$ cat config.mk
export PLATFORM = ihp-sg13g2
export DESIGN_NAME = iiitb_ptv_dispense_arb_flat
export DESIGN_NICKNAME = d
export VERILOG_FILES = /design/src/rtl/iiitb_ptv_pkg.sv /design/src/rtl/iiitb_ptv_dispense_arb_if.sv /design/src/rtl/iiitb_ptv_rr_pick.sv /design/src/rtl/iiitb_ptv_dispense_arb.sv /design/src/flat_wrapper.sv
export SDC_FILE = /design/constraint.sdc
export NUM_CORES = 1
export LEC_CHECK = 0
export BUFFER_PORTS_ARGS = -buffer_cell sg13g2_buf_2
export CAP_MARGIN = 20
export CELL_PAD_IN_SITES_DETAIL_PLACEMENT = 1
export CELL_PAD_IN_SITES_GLOBAL_PLACEMENT = 1
export CORE_ASPECT_RATIO = 0.7
export CORE_MARGIN = 30
export CORE_UTILIZATION = 25
export CTS_CLUSTER_SIZE = 8
export DETAILED_ROUTE_END_ITERATION = 10
export PLACE_DENSITY = 0.56
export SKIP_CTS_REPAIR_TIMING = 1
export SYNTH_ARGS = -nofsm -noshare
export SYNTH_HDL_FRONTEND = slang
export SYNTH_SLANG_ARGS = --single-unit
$ cat constraint.sdc
create_clock -name clk -period 1.2 [get_ports clk]
set_input_delay 0 -clock clk [delete_from_list [all_inputs] [get_ports clk]]
set_output_delay 0 -clock clk [all_outputs]
set_load 0.03 [all_outputs]
$ cat src/rtl/iiitb_ptv_pkg.sv
// Shared types and default constants for the ticket-printer dispense arbiter.
package iiitb_ptv_pkg;

  typedef enum logic [1:0] {
    ST_IDLE  = 2'd0,
    ST_START = 2'd1,
    ST_WAIT  = 2'd2,
    ST_FAULT = 2'd3
  } state_t;

  localparam int DEF_N_KIOSK       = 4;
  localparam int DEF_STOCK_W       = 8;
  localparam int DEF_STOCK_INIT    = 255;
  localparam int DEF_TMO_W         = 5;
  localparam int DEF_PRINT_TIMEOUT = 16;

endpackage

$ cat src/rtl/iiitb_ptv_dispense_arb_if.sv
// Kiosk/printer handshake bundle for the dispense arbiter.
// The arbiter uses the slave modport; the kiosk/printer side uses master.
interface iiitb_ptv_dispense_arb_if
  import iiitb_ptv_pkg::*;
#(
  parameter int N_KIOSK = DEF_N_KIOSK,
  parameter int STOCK_W = DEF_STOCK_W
);

  logic [N_KIOSK-1:0] req;
  logic [N_KIOSK-1:0] grant;
  logic [N_KIOSK-1:0] ack;
  logic               prn_start;
  logic               prn_done;
  logic               refill;
  logic               clr_fault;
  logic [STOCK_W-1:0] stock;
  logic               empty;
  logic               fault;

  modport master (
    output req, prn_done, refill, clr_fault,
    input  grant, ack, prn_start, stock, empty, fault
  );

  modport slave (
    input  req, prn_done, refill, clr_fault,
    output grant, ack, prn_start, stock, empty, fault
  );

endinterface

$ cat src/rtl/iiitb_ptv_rr_pick.sv
// Combinational round-robin picker: first requester after the last served index.
// With IIITB_PTV_PRIO_EN defined, kiosk 0 always wins and the rest rotate.
module iiitb_ptv_rr_pick
  import iiitb_ptv_pkg::*;
#(
  parameter int N_KIOSK = DEF_N_KIOSK,
  parameter int IDX_W   = $clog2(N_KIOSK)
) (
  input  logic [N_KIOSK-1:0] req,
  input  logic [IDX_W-1:0]   last,
  output logic [N_KIOSK-1:0] pick,
  output logic [IDX_W-1:0]   idx
);

  logic [N_KIOSK-1:0] rr_req_s;
  logic [IDX_W-1:0]   cand_s;
  logic               found_s;

  // search the rotated request vector, then apply the optional kiosk-0 override
  always_comb begin
    pick    = {N_KIOSK{1'b0}};
    idx     = {IDX_W{1'b0}};
    found_s = 1'b0;
    cand_s  = {IDX_W{1'b0}};
`ifdef IIITB_PTV_PRIO_EN
    rr_req_s = {req[N_KIOSK-1:1], 1'b0};
`else
    rr_req_s = req;
`endif
    for (int k = 1; k <= N_KIOSK; k++) begin
      cand_s = IDX_W'((int'(last) + k) % N_KIOSK);
      if (!found_s && rr_req_s[cand_s]) begin
        found_s = 1'b1;
        idx     = cand_s;
      end else begin
        found_s = found_s;
      end
    end
`ifdef IIITB_PTV_PRIO_EN
    if (req[0]) begin
      found_s = 1'b1;
      idx     = {IDX_W{1'b0}};
    end else begin
      found_s = found_s;
    end
`endif
    if (found_s) begin
      pick = {{(N_KIOSK-1){1'b0}}, 1'b1} << idx;
    end else begin
      pick = {N_KIOSK{1'b0}};
    end
  end

endmodule

$ cat src/rtl/iiitb_ptv_dispense_arb.sv
// Shared ticket-printer arbiter: round-robin grant, printer start/done handshake,
// stock tracking and timeout fault. Optional macro IIITB_PTV_PRIO_EN gives kiosk 0 priority.
module iiitb_ptv_dispense_arb
  import iiitb_ptv_pkg::*;
#(
  parameter int N_KIOSK       = DEF_N_KIOSK,
  parameter int STOCK_W       = DEF_STOCK_W,
  parameter int STOCK_INIT    = DEF_STOCK_INIT,
  parameter int TMO_W         = DEF_TMO_W,
  parameter int PRINT_TIMEOUT = DEF_PRINT_TIMEOUT
) (
  input logic                    clk,
  input logic                    rst,
  iiitb_ptv_dispense_arb_if.slave bus
);

  localparam int                 IDX_W      = $clog2(N_KIOSK);
  localparam logic [STOCK_W-1:0] STOCK_FULL = STOCK_W'(STOCK_INIT);
  localparam logic [STOCK_W-1:0] STOCK_ONE  = STOCK_W'(1);
  localparam logic [TMO_W-1:0]   TMO_LAST   = TMO_W'(PRINT_TIMEOUT - 1);
  localparam logic [TMO_W-1:0]   TMO_ONE    = TMO_W'(1);
  localparam logic [IDX_W-1:0]   LAST_INIT  = IDX_W'(N_KIOSK - 1);

  state_t             state_r,  state_nxt;
  logic [N_KIOSK-1:0] grant_r,  grant_nxt;
  logic [IDX_W-1:0]   gidx_r,   gidx_nxt;
  logic [N_KIOSK-1:0] ack_r,    ack_nxt;
  logic               start_r,  start_nxt;
  logic               fault_r,  fault_nxt;
  logic [STOCK_W-1:0] stock_r,  stock_nxt;
  logic [TMO_W-1:0]   timer_r,  timer_nxt;
  logic [IDX_W-1:0]   last_r,   last_nxt;
  logic               dec_s;
  logic               empty_s;
  logic [N_KIOSK-1:0] pick_s;
  logic [IDX_W-1:0]   pick_idx_s;

  iiitb_ptv_rr_pick #(
    .N_KIOSK (N_KIOSK),
    .IDX_W   (IDX_W)
  ) u_pick (
    .req  (bus.req),
    .last (last_r),
    .pick (pick_s),
    .idx  (pick_idx_s)
  );

  assign empty_s       = (stock_r == {STOCK_W{1'b0}});
  assign bus.grant     = grant_r;
  assign bus.ack       = ack_r;
  assign bus.prn_start = start_r;
  assign bus.stock     = stock_r;
  assign bus.empty     = empty_s;
  assign bus.fault     = fault_r;

  // state and output registers
  always_ff @(posedge clk or negedge rst) begin
    if (!rst) begin
      state_r <= ST_IDLE;
      grant_r <= {N_KIOSK{1'b0}};
      gidx_r  <= {IDX_W{1'b0}};
      ack_r   <= {N_KIOSK{1'b0}};
      start_r <= 1'b0;
      fault_r <= 1'b0;
      stock_r <= STOCK_FULL;
      timer_r <= {TMO_W{1'b0}};
      last_r  <= LAST_INIT;
    end else begin
      state_r <= state_nxt;
      grant_r <= grant_nxt;
      gidx_r  <= gidx_nxt;
      ack_r   <= ack_nxt;
      start_r <= start_nxt;
      fault_r <= fault_nxt;
      stock_r <= stock_nxt;
      timer_r <= timer_nxt;
      last_r  <= last_nxt;
    end
  end

  // next-state, handshake outputs and stock update
  always_comb begin
    state_nxt = state_r;
    grant_nxt = grant_r;
    gidx_nxt  = gidx_r;
    ack_nxt   = {N_KIOSK{1'b0}};
    start_nxt = 1'b0;
    fault_nxt = fault_r;
    timer_nxt = timer_r;
    last_nxt  = last_r;
    dec_s     = 1'b0;

    case (state_r)
      ST_IDLE: begin
        if ((|pick_s) && !empty_s) begin
          grant_nxt = pick_s;
          gidx_nxt  = pick_idx_s;
          start_nxt = 1'b1;
          state_nxt = ST_START;
        end else begin
          grant_nxt = {N_KIOSK{1'b0}};
        end
      end
      ST_START: begin
        timer_nxt = {TMO_W{1'b0}};
        state_nxt = ST_WAIT;
      end
      ST_WAIT: begin
        // a done pulse on the timeout edge still completes the ticket
        if (bus.prn_done) begin
          ack_nxt   = grant_r;
          grant_nxt = {N_KIOSK{1'b0}};
          dec_s     = 1'b1;
          last_nxt  = gidx_r;
          state_nxt = ST_IDLE;
        end else if (timer_r == TMO_LAST) begin
          grant_nxt = {N_KIOSK{1'b0}};
          fault_nxt = 1'b1;
          state_nxt = ST_FAULT;
        end else begin
          timer_nxt = timer_r + TMO_ONE;
        end
      end
      ST_FAULT: begin
        grant_nxt = {N_KIOSK{1'b0}};
        if (bus.clr_fault) begin
          fault_nxt = 1'b0;
          state_nxt = ST_IDLE;
        end else begin
          fault_nxt = 1'b1;
        end
      end
      default: begin
        grant_nxt = {N_KIOSK{1'b0}};
        fault_nxt = 1'b0;
        state_nxt = ST_IDLE;
      end
    endcase

    if (bus.refill) begin
      stock_nxt = dec_s ? (STOCK_FULL - STOCK_ONE) : STOCK_FULL;
    end else if (dec_s) begin
      stock_nxt = stock_r - STOCK_ONE;
    end else begin
      stock_nxt = stock_r;
    end
  end

endmodule

$ cat src/flat_wrapper.sv
// flat-port wrapper written by rule: the top's interface ports become plain ports
module iiitb_ptv_dispense_arb_flat import iiitb_ptv_pkg::*;
#(
  parameter int N_KIOSK       = DEF_N_KIOSK,
  parameter int STOCK_W       = DEF_STOCK_W,
  parameter int STOCK_INIT    = DEF_STOCK_INIT,
  parameter int TMO_W         = DEF_TMO_W,
  parameter int PRINT_TIMEOUT = DEF_PRINT_TIMEOUT
)
  (clk, rst, bus_req, bus_prn_done, bus_refill, bus_clr_fault, bus_grant, bus_ack, bus_prn_start, bus_stock, bus_empty, bus_fault);
  iiitb_ptv_dispense_arb_if #(.N_KIOSK(N_KIOSK), .STOCK_W(STOCK_W)) bus_i ();
  input logic clk;
  input logic rst;
  input wire logic [$bits(bus_i.req)-1:0] bus_req;
  input wire logic [$bits(bus_i.prn_done)-1:0] bus_prn_done;
  input wire logic [$bits(bus_i.refill)-1:0] bus_refill;
  input wire logic [$bits(bus_i.clr_fault)-1:0] bus_clr_fault;
  output wire logic [$bits(bus_i.grant)-1:0] bus_grant;
  output wire logic [$bits(bus_i.ack)-1:0] bus_ack;
  output wire logic [$bits(bus_i.prn_start)-1:0] bus_prn_start;
  output wire logic [$bits(bus_i.stock)-1:0] bus_stock;
  output wire logic [$bits(bus_i.empty)-1:0] bus_empty;
  output wire logic [$bits(bus_i.fault)-1:0] bus_fault;
  assign bus_i.req = bus_req;
  assign bus_i.prn_done = bus_prn_done;
  assign bus_i.refill = bus_refill;
  assign bus_i.clr_fault = bus_clr_fault;
  assign bus_grant = bus_i.grant;
  assign bus_ack = bus_i.ack;
  assign bus_prn_start = bus_i.prn_start;
  assign bus_stock = bus_i.stock;
  assign bus_empty = bus_i.empty;
  assign bus_fault = bus_i.fault;
  iiitb_ptv_dispense_arb #(.N_KIOSK(N_KIOSK), .STOCK_W(STOCK_W), .STOCK_INIT(STOCK_INIT), .TMO_W(TMO_W), .PRINT_TIMEOUT(PRINT_TIMEOUT)) u_core (.clk(clk), .rst(rst), .bus(bus_i));
endmodule
* Word-level counts from Yosys, hierarchy flattened *
Cells that the tools add are included.

storage, ports and cells
  register bits after elaboration = 29
  bits in latches = 0
  bits in writable memories = 0
  bits in read-only memories = 0
  bits of input ports = 9
  output and inout port bits = 19
  logic and storage cells = 93
  memories kept = 0

operators by class
  add/sub/neg operators = 6
  multiply operators = 0
  div/mod/pow operators = 0
  order comparisons = 4
  equal/unequal tests = 10
  shifts and indexed selects = 1
  mux-type cells = 42
  bitwise operators = 0
  reductions and logical operators = 21

operators with widths
  kind                                                                           count
  4-bit two-way mux                                                              6
  1-bit two-way mux                                                              16
  2-bit two-way mux                                                              8
  8-bit two-way mux                                                              2
  2-bit by 3-bit less-than comparator with 1-bit output (second input constant)  4
  4-bit case mux with 3 select lines                                             1
  5-bit two-way mux                                                              2
  5-bit case mux with 2 select lines                                             1
  3-bit AND reduction                                                            3
  1-bit binary-select mux with 2-bit select                                      4
  8-bit logical NOT                                                              1
  2-bit case mux with 4 select lines                                             1
  8-bit by 1-bit subtractor with 8-bit output (second input constant)            1
  2-bit != test (second input constant)                                          3
  2-bit AND reduction                                                            3
  2-bit nonzero test                                                             3
  5-bit by 1-bit adder with 5-bit output (second input constant)                 1
  5-bit by 4-bit equality test with 1-bit output (second input constant)         1
  2-bit by 1-bit adder with 2-bit output (second input constant)                 2
  2-bit adder (second input constant)                                            2
  2-bit equality test (second input constant)                                    2
  1-bit logical AND                                                              4
  1-bit logical NOT                                                              4
  2-bit by 1-bit != test with 1-bit output (second input constant)               2
  other kinds (7)                                                                7

* Logic depth before layout (Yosys ltp) *
  word-level depth = 19
  mapped depth = 7
  mapped depth without buffers = 5

* By module *
A second synthesis with hierarchy kept.

second synthesis, totals
  cell total of the unflattened synthesis = 175
  area, all modules = 2786.8 µm²

by module, submodules not included
  module                  instances  cells an instance  area each (µm²)  seq. area each (µm²)
  iiitb_ptv_dispense_arb  1          143                2460.3           1420.7
  iiitb_ptv_rr_pick       1          32                 326.6            0.0

* Worst setup path after synthesis *
No wires, ideal clock.

  kind = reg2reg
  start = register u_core.stock_r[4] (netlist: u_core.bus.stock[4])
  end = register u_core.grant_r[2] (netlist: u_core.bus.grant[2])
  library setup time = 0.122 ns
  arrival = 0.974 ns
  required time = 1.078 ns
  path slack = 0.104 ns
  cell stages (with the launch flop) = 7
  buffers on the path = 1
  period minus slack after synthesis = 1.096 ns
  cells stage by stage = dfrbpq_1 > nand4_1 > nor3_2 > or4_1 > buf_8 > nand2b_2 > o21ai_1

on the way
  cells in the longest elaborated chain, start to end = 5

RTL lines
  element                             RTL line                      RTL
  start, declared                     iiitb_ptv_dispense_arb.sv:30  logic [STOCK_W-1:0] stock_r, stock_nxt;
  start signal, assigned              iiitb_ptv_dispense_arb.sv:75  stock_r <= stock_nxt;
  8-bit logical NOT                   iiitb_ptv_dispense_arb.sv:48  assign empty_s = (stock_r == {STOCK_W{1'b0}});
  named net bus_empty                 flat_wrapper.sv:22            output wire logic [$bits(bus_i.empty)-1:0] bus_empty;
  1-bit logical NOT                   iiitb_ptv_dispense_arb.sv:95  if ((|pick_s) && !empty_s) begin
  1-bit logical AND                   iiitb_ptv_dispense_arb.sv:95
  4-bit two-way mux                   iiitb_ptv_dispense_arb.sv:95
  4-bit case mux with 3 select lines  iiitb_ptv_dispense_arb.sv:93  case (state_r)
  end signal, assigned                iiitb_ptv_dispense_arb.sv:60  grant_r <= {N_KIOSK{1'b0}};
  end signal, assigned                iiitb_ptv_dispense_arb.sv:70  grant_r <= grant_nxt;
  end, declared                       iiitb_ptv_dispense_arb.sv:25  logic [N_KIOSK-1:0] grant_r, grant_nxt;

The timed path passes the listed nets, and every way through them passes these cells.
A chain may end at the register's enable or synchronous reset.

* Worst setup path in the final report *
  start = register u_core.stock_r[4] (netlist: u_core.bus.stock[4])
  end = register u_core.grant_r[2] (netlist: u_core.bus.grant[2])

on the way
  cells in the longest elaborated chain, start to end = 5

RTL lines
  element                             RTL line
  8-bit logical NOT                   iiitb_ptv_dispense_arb.sv:48
  1-bit logical NOT                   iiitb_ptv_dispense_arb.sv:95
  1-bit logical AND                   iiitb_ptv_dispense_arb.sv:95
  4-bit two-way mux                   iiitb_ptv_dispense_arb.sv:95
  4-bit case mux with 3 select lines  iiitb_ptv_dispense_arb.sv:93

Every way passes these cells.

==> summary.md <==
| Metric | Value |
|---|---|
| Setup-failing EPs final | 0 |
| Vias in the first global route | 1212 |
| Placed Area | roughly 2700 sq um |
| Initial antenna violation count | 0 |
| Max Cap Viol | 0 |
| Max Freq | 0.9791 GHz |
| Largest net degree at the start of global routing | 9 |
| Top Ports | 28 |
| Post-synthesis sequential area ratio | approximately 57% |
| Reg2reg path depth | 5 |
| Clock skew | 0.004490 ns |
| Status | completed |
| Clock network power share | 17.7% |
| Setup TNS | 0 ns |
| # DRC | 0 |
| Util after Layout | a little under a third |
| Most frequent cell after synthesis | dfrbpq_1 |
| Xor/xnor share of the synthesized area | 4.091% |
| CTS Buffer Depth | 2 |
| Setup ws final | 0.1786 ns |
| Total global-route track usage | 2.956% |
| Initial drt markers | 30 |
| Die Wd | around 180 um |
| GRT overflow | 0 |
| Synth Warn # | 1 |
| Compound-Gate Fraction of Synth Area | 10.52% |
| Switching part of the total power | 26.39% |
| Final min period | slightly above 1 ns |
| Slew @ Worst Pin | 0.2306 ns |
| Metal4 WL | 5 um |
| Die ar. | 25690 sq um |
| Final Max Tran Viols | 0 |
| Slew HR | 90.80% |
| WL/cell | 28.02 um |
| Final Cycle Share | 85.11% |
| Pleak | around 400 nW |
| Hold Path Class | primary input to async pin |
| Reg2Reg Launch Point | u_core.bus.stock[4]$_DFFE_PN1P_ |
| DR vias/cell | about 5.8 |
| CTS tree | built |
| First-pass GRT wire length | 8128 um |
| Logic pwr share | 21.9% |
| Main flop type after synthesis | dfrbpq_1 |
| Post-Syn Area | 2484 sq um |
| Simple-gate portion of the synthesized area | 23.01% |
| Seq pwr share | roughly three fifths |
| Largest family of logic cells by synthesized area | simple AND/OR/NAND/NOR gates |
| CTS buffer count | 9 |
| Critical Path RT | roughly 1.3 ns |
| Area delta synth->final | 16.80% |
| Synth unique cells | 25 |
| Internal Power | 2.163 mW |
| Setup WS pre-CTS | about 0.17 ns |
| Row count | 21 |
| Die Y | 143.4 um |
| Synth top cells by count | dfrbpq_1 (29), inv_1 (16), nand2_1 (16), o21ai_1 (16), nor2_1 (15) |
| Clock slew at reported path FFs | 0.04 ns |
| Vias | around 1100 |
| Initial Util | around a quarter |
| Final wirelength | 5352 um |
| Drt pass-1 iters | 4 |
| Share of cells above drive strength 1 | 20.94% |
| Crit start category | register |
| Critical Path Fanout Max | 6 |
| Core Area | around 9400 sq um |
| Gpl congestion | just under 0.5 |
| CP Capture Type | register |
| Syn Area/Cell | 16.90 sq um |
| PwrDens | 1013 nW/um^2 |
| Ant. Diodes | 0 |
| Later-pin clock latency in the skew report | 0.22 ns |
| Final HPWL DP | 4277 um |
| Tapcell Cnt | 0 |
| Final hold vios | 0 |
| IO Port Bufs | 27 |
| Synth top area cells | dfrbpq_1 (57%), o21ai_1 (5.8%), nand2_1 (4.7%) |
| Syn nets | 156 |
| Cells after synthesis | 147 |
| #FFs+latches synth | 29 |
| Final ANT Viol Nets | 0 |
| Clock sinks | 29 |
| Share of the synthesized area in the top cell type | 57.20% |
| Post-synthesis mux area share | 0% |
| R2r setup slk | between 0.15 and 0.2 ns |
| Peak supply drop | 8692 uV |
| Switching pwr | 0.7754 mW |
| Worst reg2reg path endpoint | u_core.bus.grant[2]$_DFFE_PN0P_ |
| Fin nets | a little under 200 |
| H-tree depth | 3 |
| RSZ-0062 raised after global routing | no |
| WP data arrival | 1.12 ns |
| Metal3 WL post-DR | 2341 um |
| Worst hold margin | around 0.0099 ns |
| Pins over their fanout limit | 0 |
| Area leader, netlist | dfrbpq_1 |
| Metal2 Wirelength | 3006 um |
| Post-route cell area | 2901 sq um |
| Clk root buf | buf_4 |
| CP Class | register to register |
==> how the worst max path moves through the flow <==
stage / from / endpoint / slack, ns / depth (start not counted)
final: u_core.bus.stock[4]$_DFFE_PN1P_ / u_core.bus.grant[2]$_DFFE_PN0P_ / 0.18 / 5
after detailed placement: u_core.bus.stock[4]$_DFFE_PN1P_ / u_core.bus.grant[2]$_DFFE_PN0P_ / 0.17 / 5
after CTS: u_core.bus.stock[4]$_DFFE_PN1P_ / u_core.bus.grant[2]$_DFFE_PN0P_ / 0.16 / 5
after floorplan: u_core.bus.stock[4]$_DFFE_PN1P_ / u_core.bus.grant[2]$_DFFE_PN0P_ / 0.10 / 6
after global routing: u_core.bus.stock[4]$_DFFE_PN1P_ / u_core.bus.grant[2]$_DFFE_PN0P_ / 0.09 / 5
after global placement: u_core.bus.stock[4]$_DFFE_PN1P_ / u_core.bus.grant[2]$_DFFE_PN0P_ / 0.20 / 5
==> through the flow <==
step	total power [mW]	std cells
2_1_floorplan	2.221	147
3_3_place_gp	2.429	178
3_5_place_dp	2.451	178
4_1_cts	2.985	190
5_1_grt	3.106	191
6_report	2.939	191
==> per-layer routing <==
layer	GRT usage [%]	share of wire, %	vias to the layer above
Metal2	7.445	56	511
Metal3	4.695	44	2
Metal5	0	0	-
Metal1	-	-	596
Metal4	0	0.093	0
==> state kept, by name (all words and copies together) (netlist names) <==
signal                flops
u_core.bus.stock          8
u_core.timer_r            5
u_core.bus.ack            4
u_core.bus.grant          4
u_core.gidx_r             2
u_core.last_r             2
u_core.state_r            2
u_core.bus.fault          1
u_core.bus.prn_start      1
==> kinds of logic (layout without fill, tap and decap cells) <==
group                     Yosys count  in the layout
xor gates and xnor gates            7              7
DFF                                29             29
buffers and inverters              19             63
AOI/OAI and AO/OA                  27             27
and+or+nand+nor                    65             65
==> power by group through the flow <==
stage	registers, mW	logic (mW)	clock network [mW]
2_1_floorplan	1.84	0.384	0
3_3_place_gp	1.79	0.644	0
3_5_place_dp	1.79	0.660	0
4_1_cts	1.78	0.664	0.542
5_1_grt	1.80	0.730	0.579
6_report	1.77	0.644	0.520
==> placed cells by master (no fill, tap or decap) <==
cell,instances
nor4_1,1
inv_1,19
or2_1,4
nand2b_2,1
or4_1,1
nand2_1,16
nor2_1,15
nand4_1,2
buf_2,27
o21ai_1,16
dfrbpq_1,29
and2_1,7
nand2b_1,3
nand3b_1,1
buf_1,7
a22oi_1,1
a21o_1,1
nand3_1,7
nor2b_1,3
buf_4,9
xnor2_1,7
a221oi_1,2
nor3_1,1
nor3_2,2
dlygate4sd3_1,1
a21oi_1,7
nor2b_2,1
==> critical path: stages, from the launching register on <==
cell and delay (ns):
dfrbpq_1 0.22, nand4_1 0.17, nor3_2 0.15, or4_1 0.18, nand2b_2 0.13, o21ai_1 0.06
==> final cells by class <==
type,instances,area [sq um]
clock inverters,3,16.33
clock buffers,9,130.6
fillers,689,6510
inverters,16,87.09
multi-input cells,99,934.4
repair buffers,35,312.1
flip-flops and latches,29,1421
(Power assumes the default switching activity.)
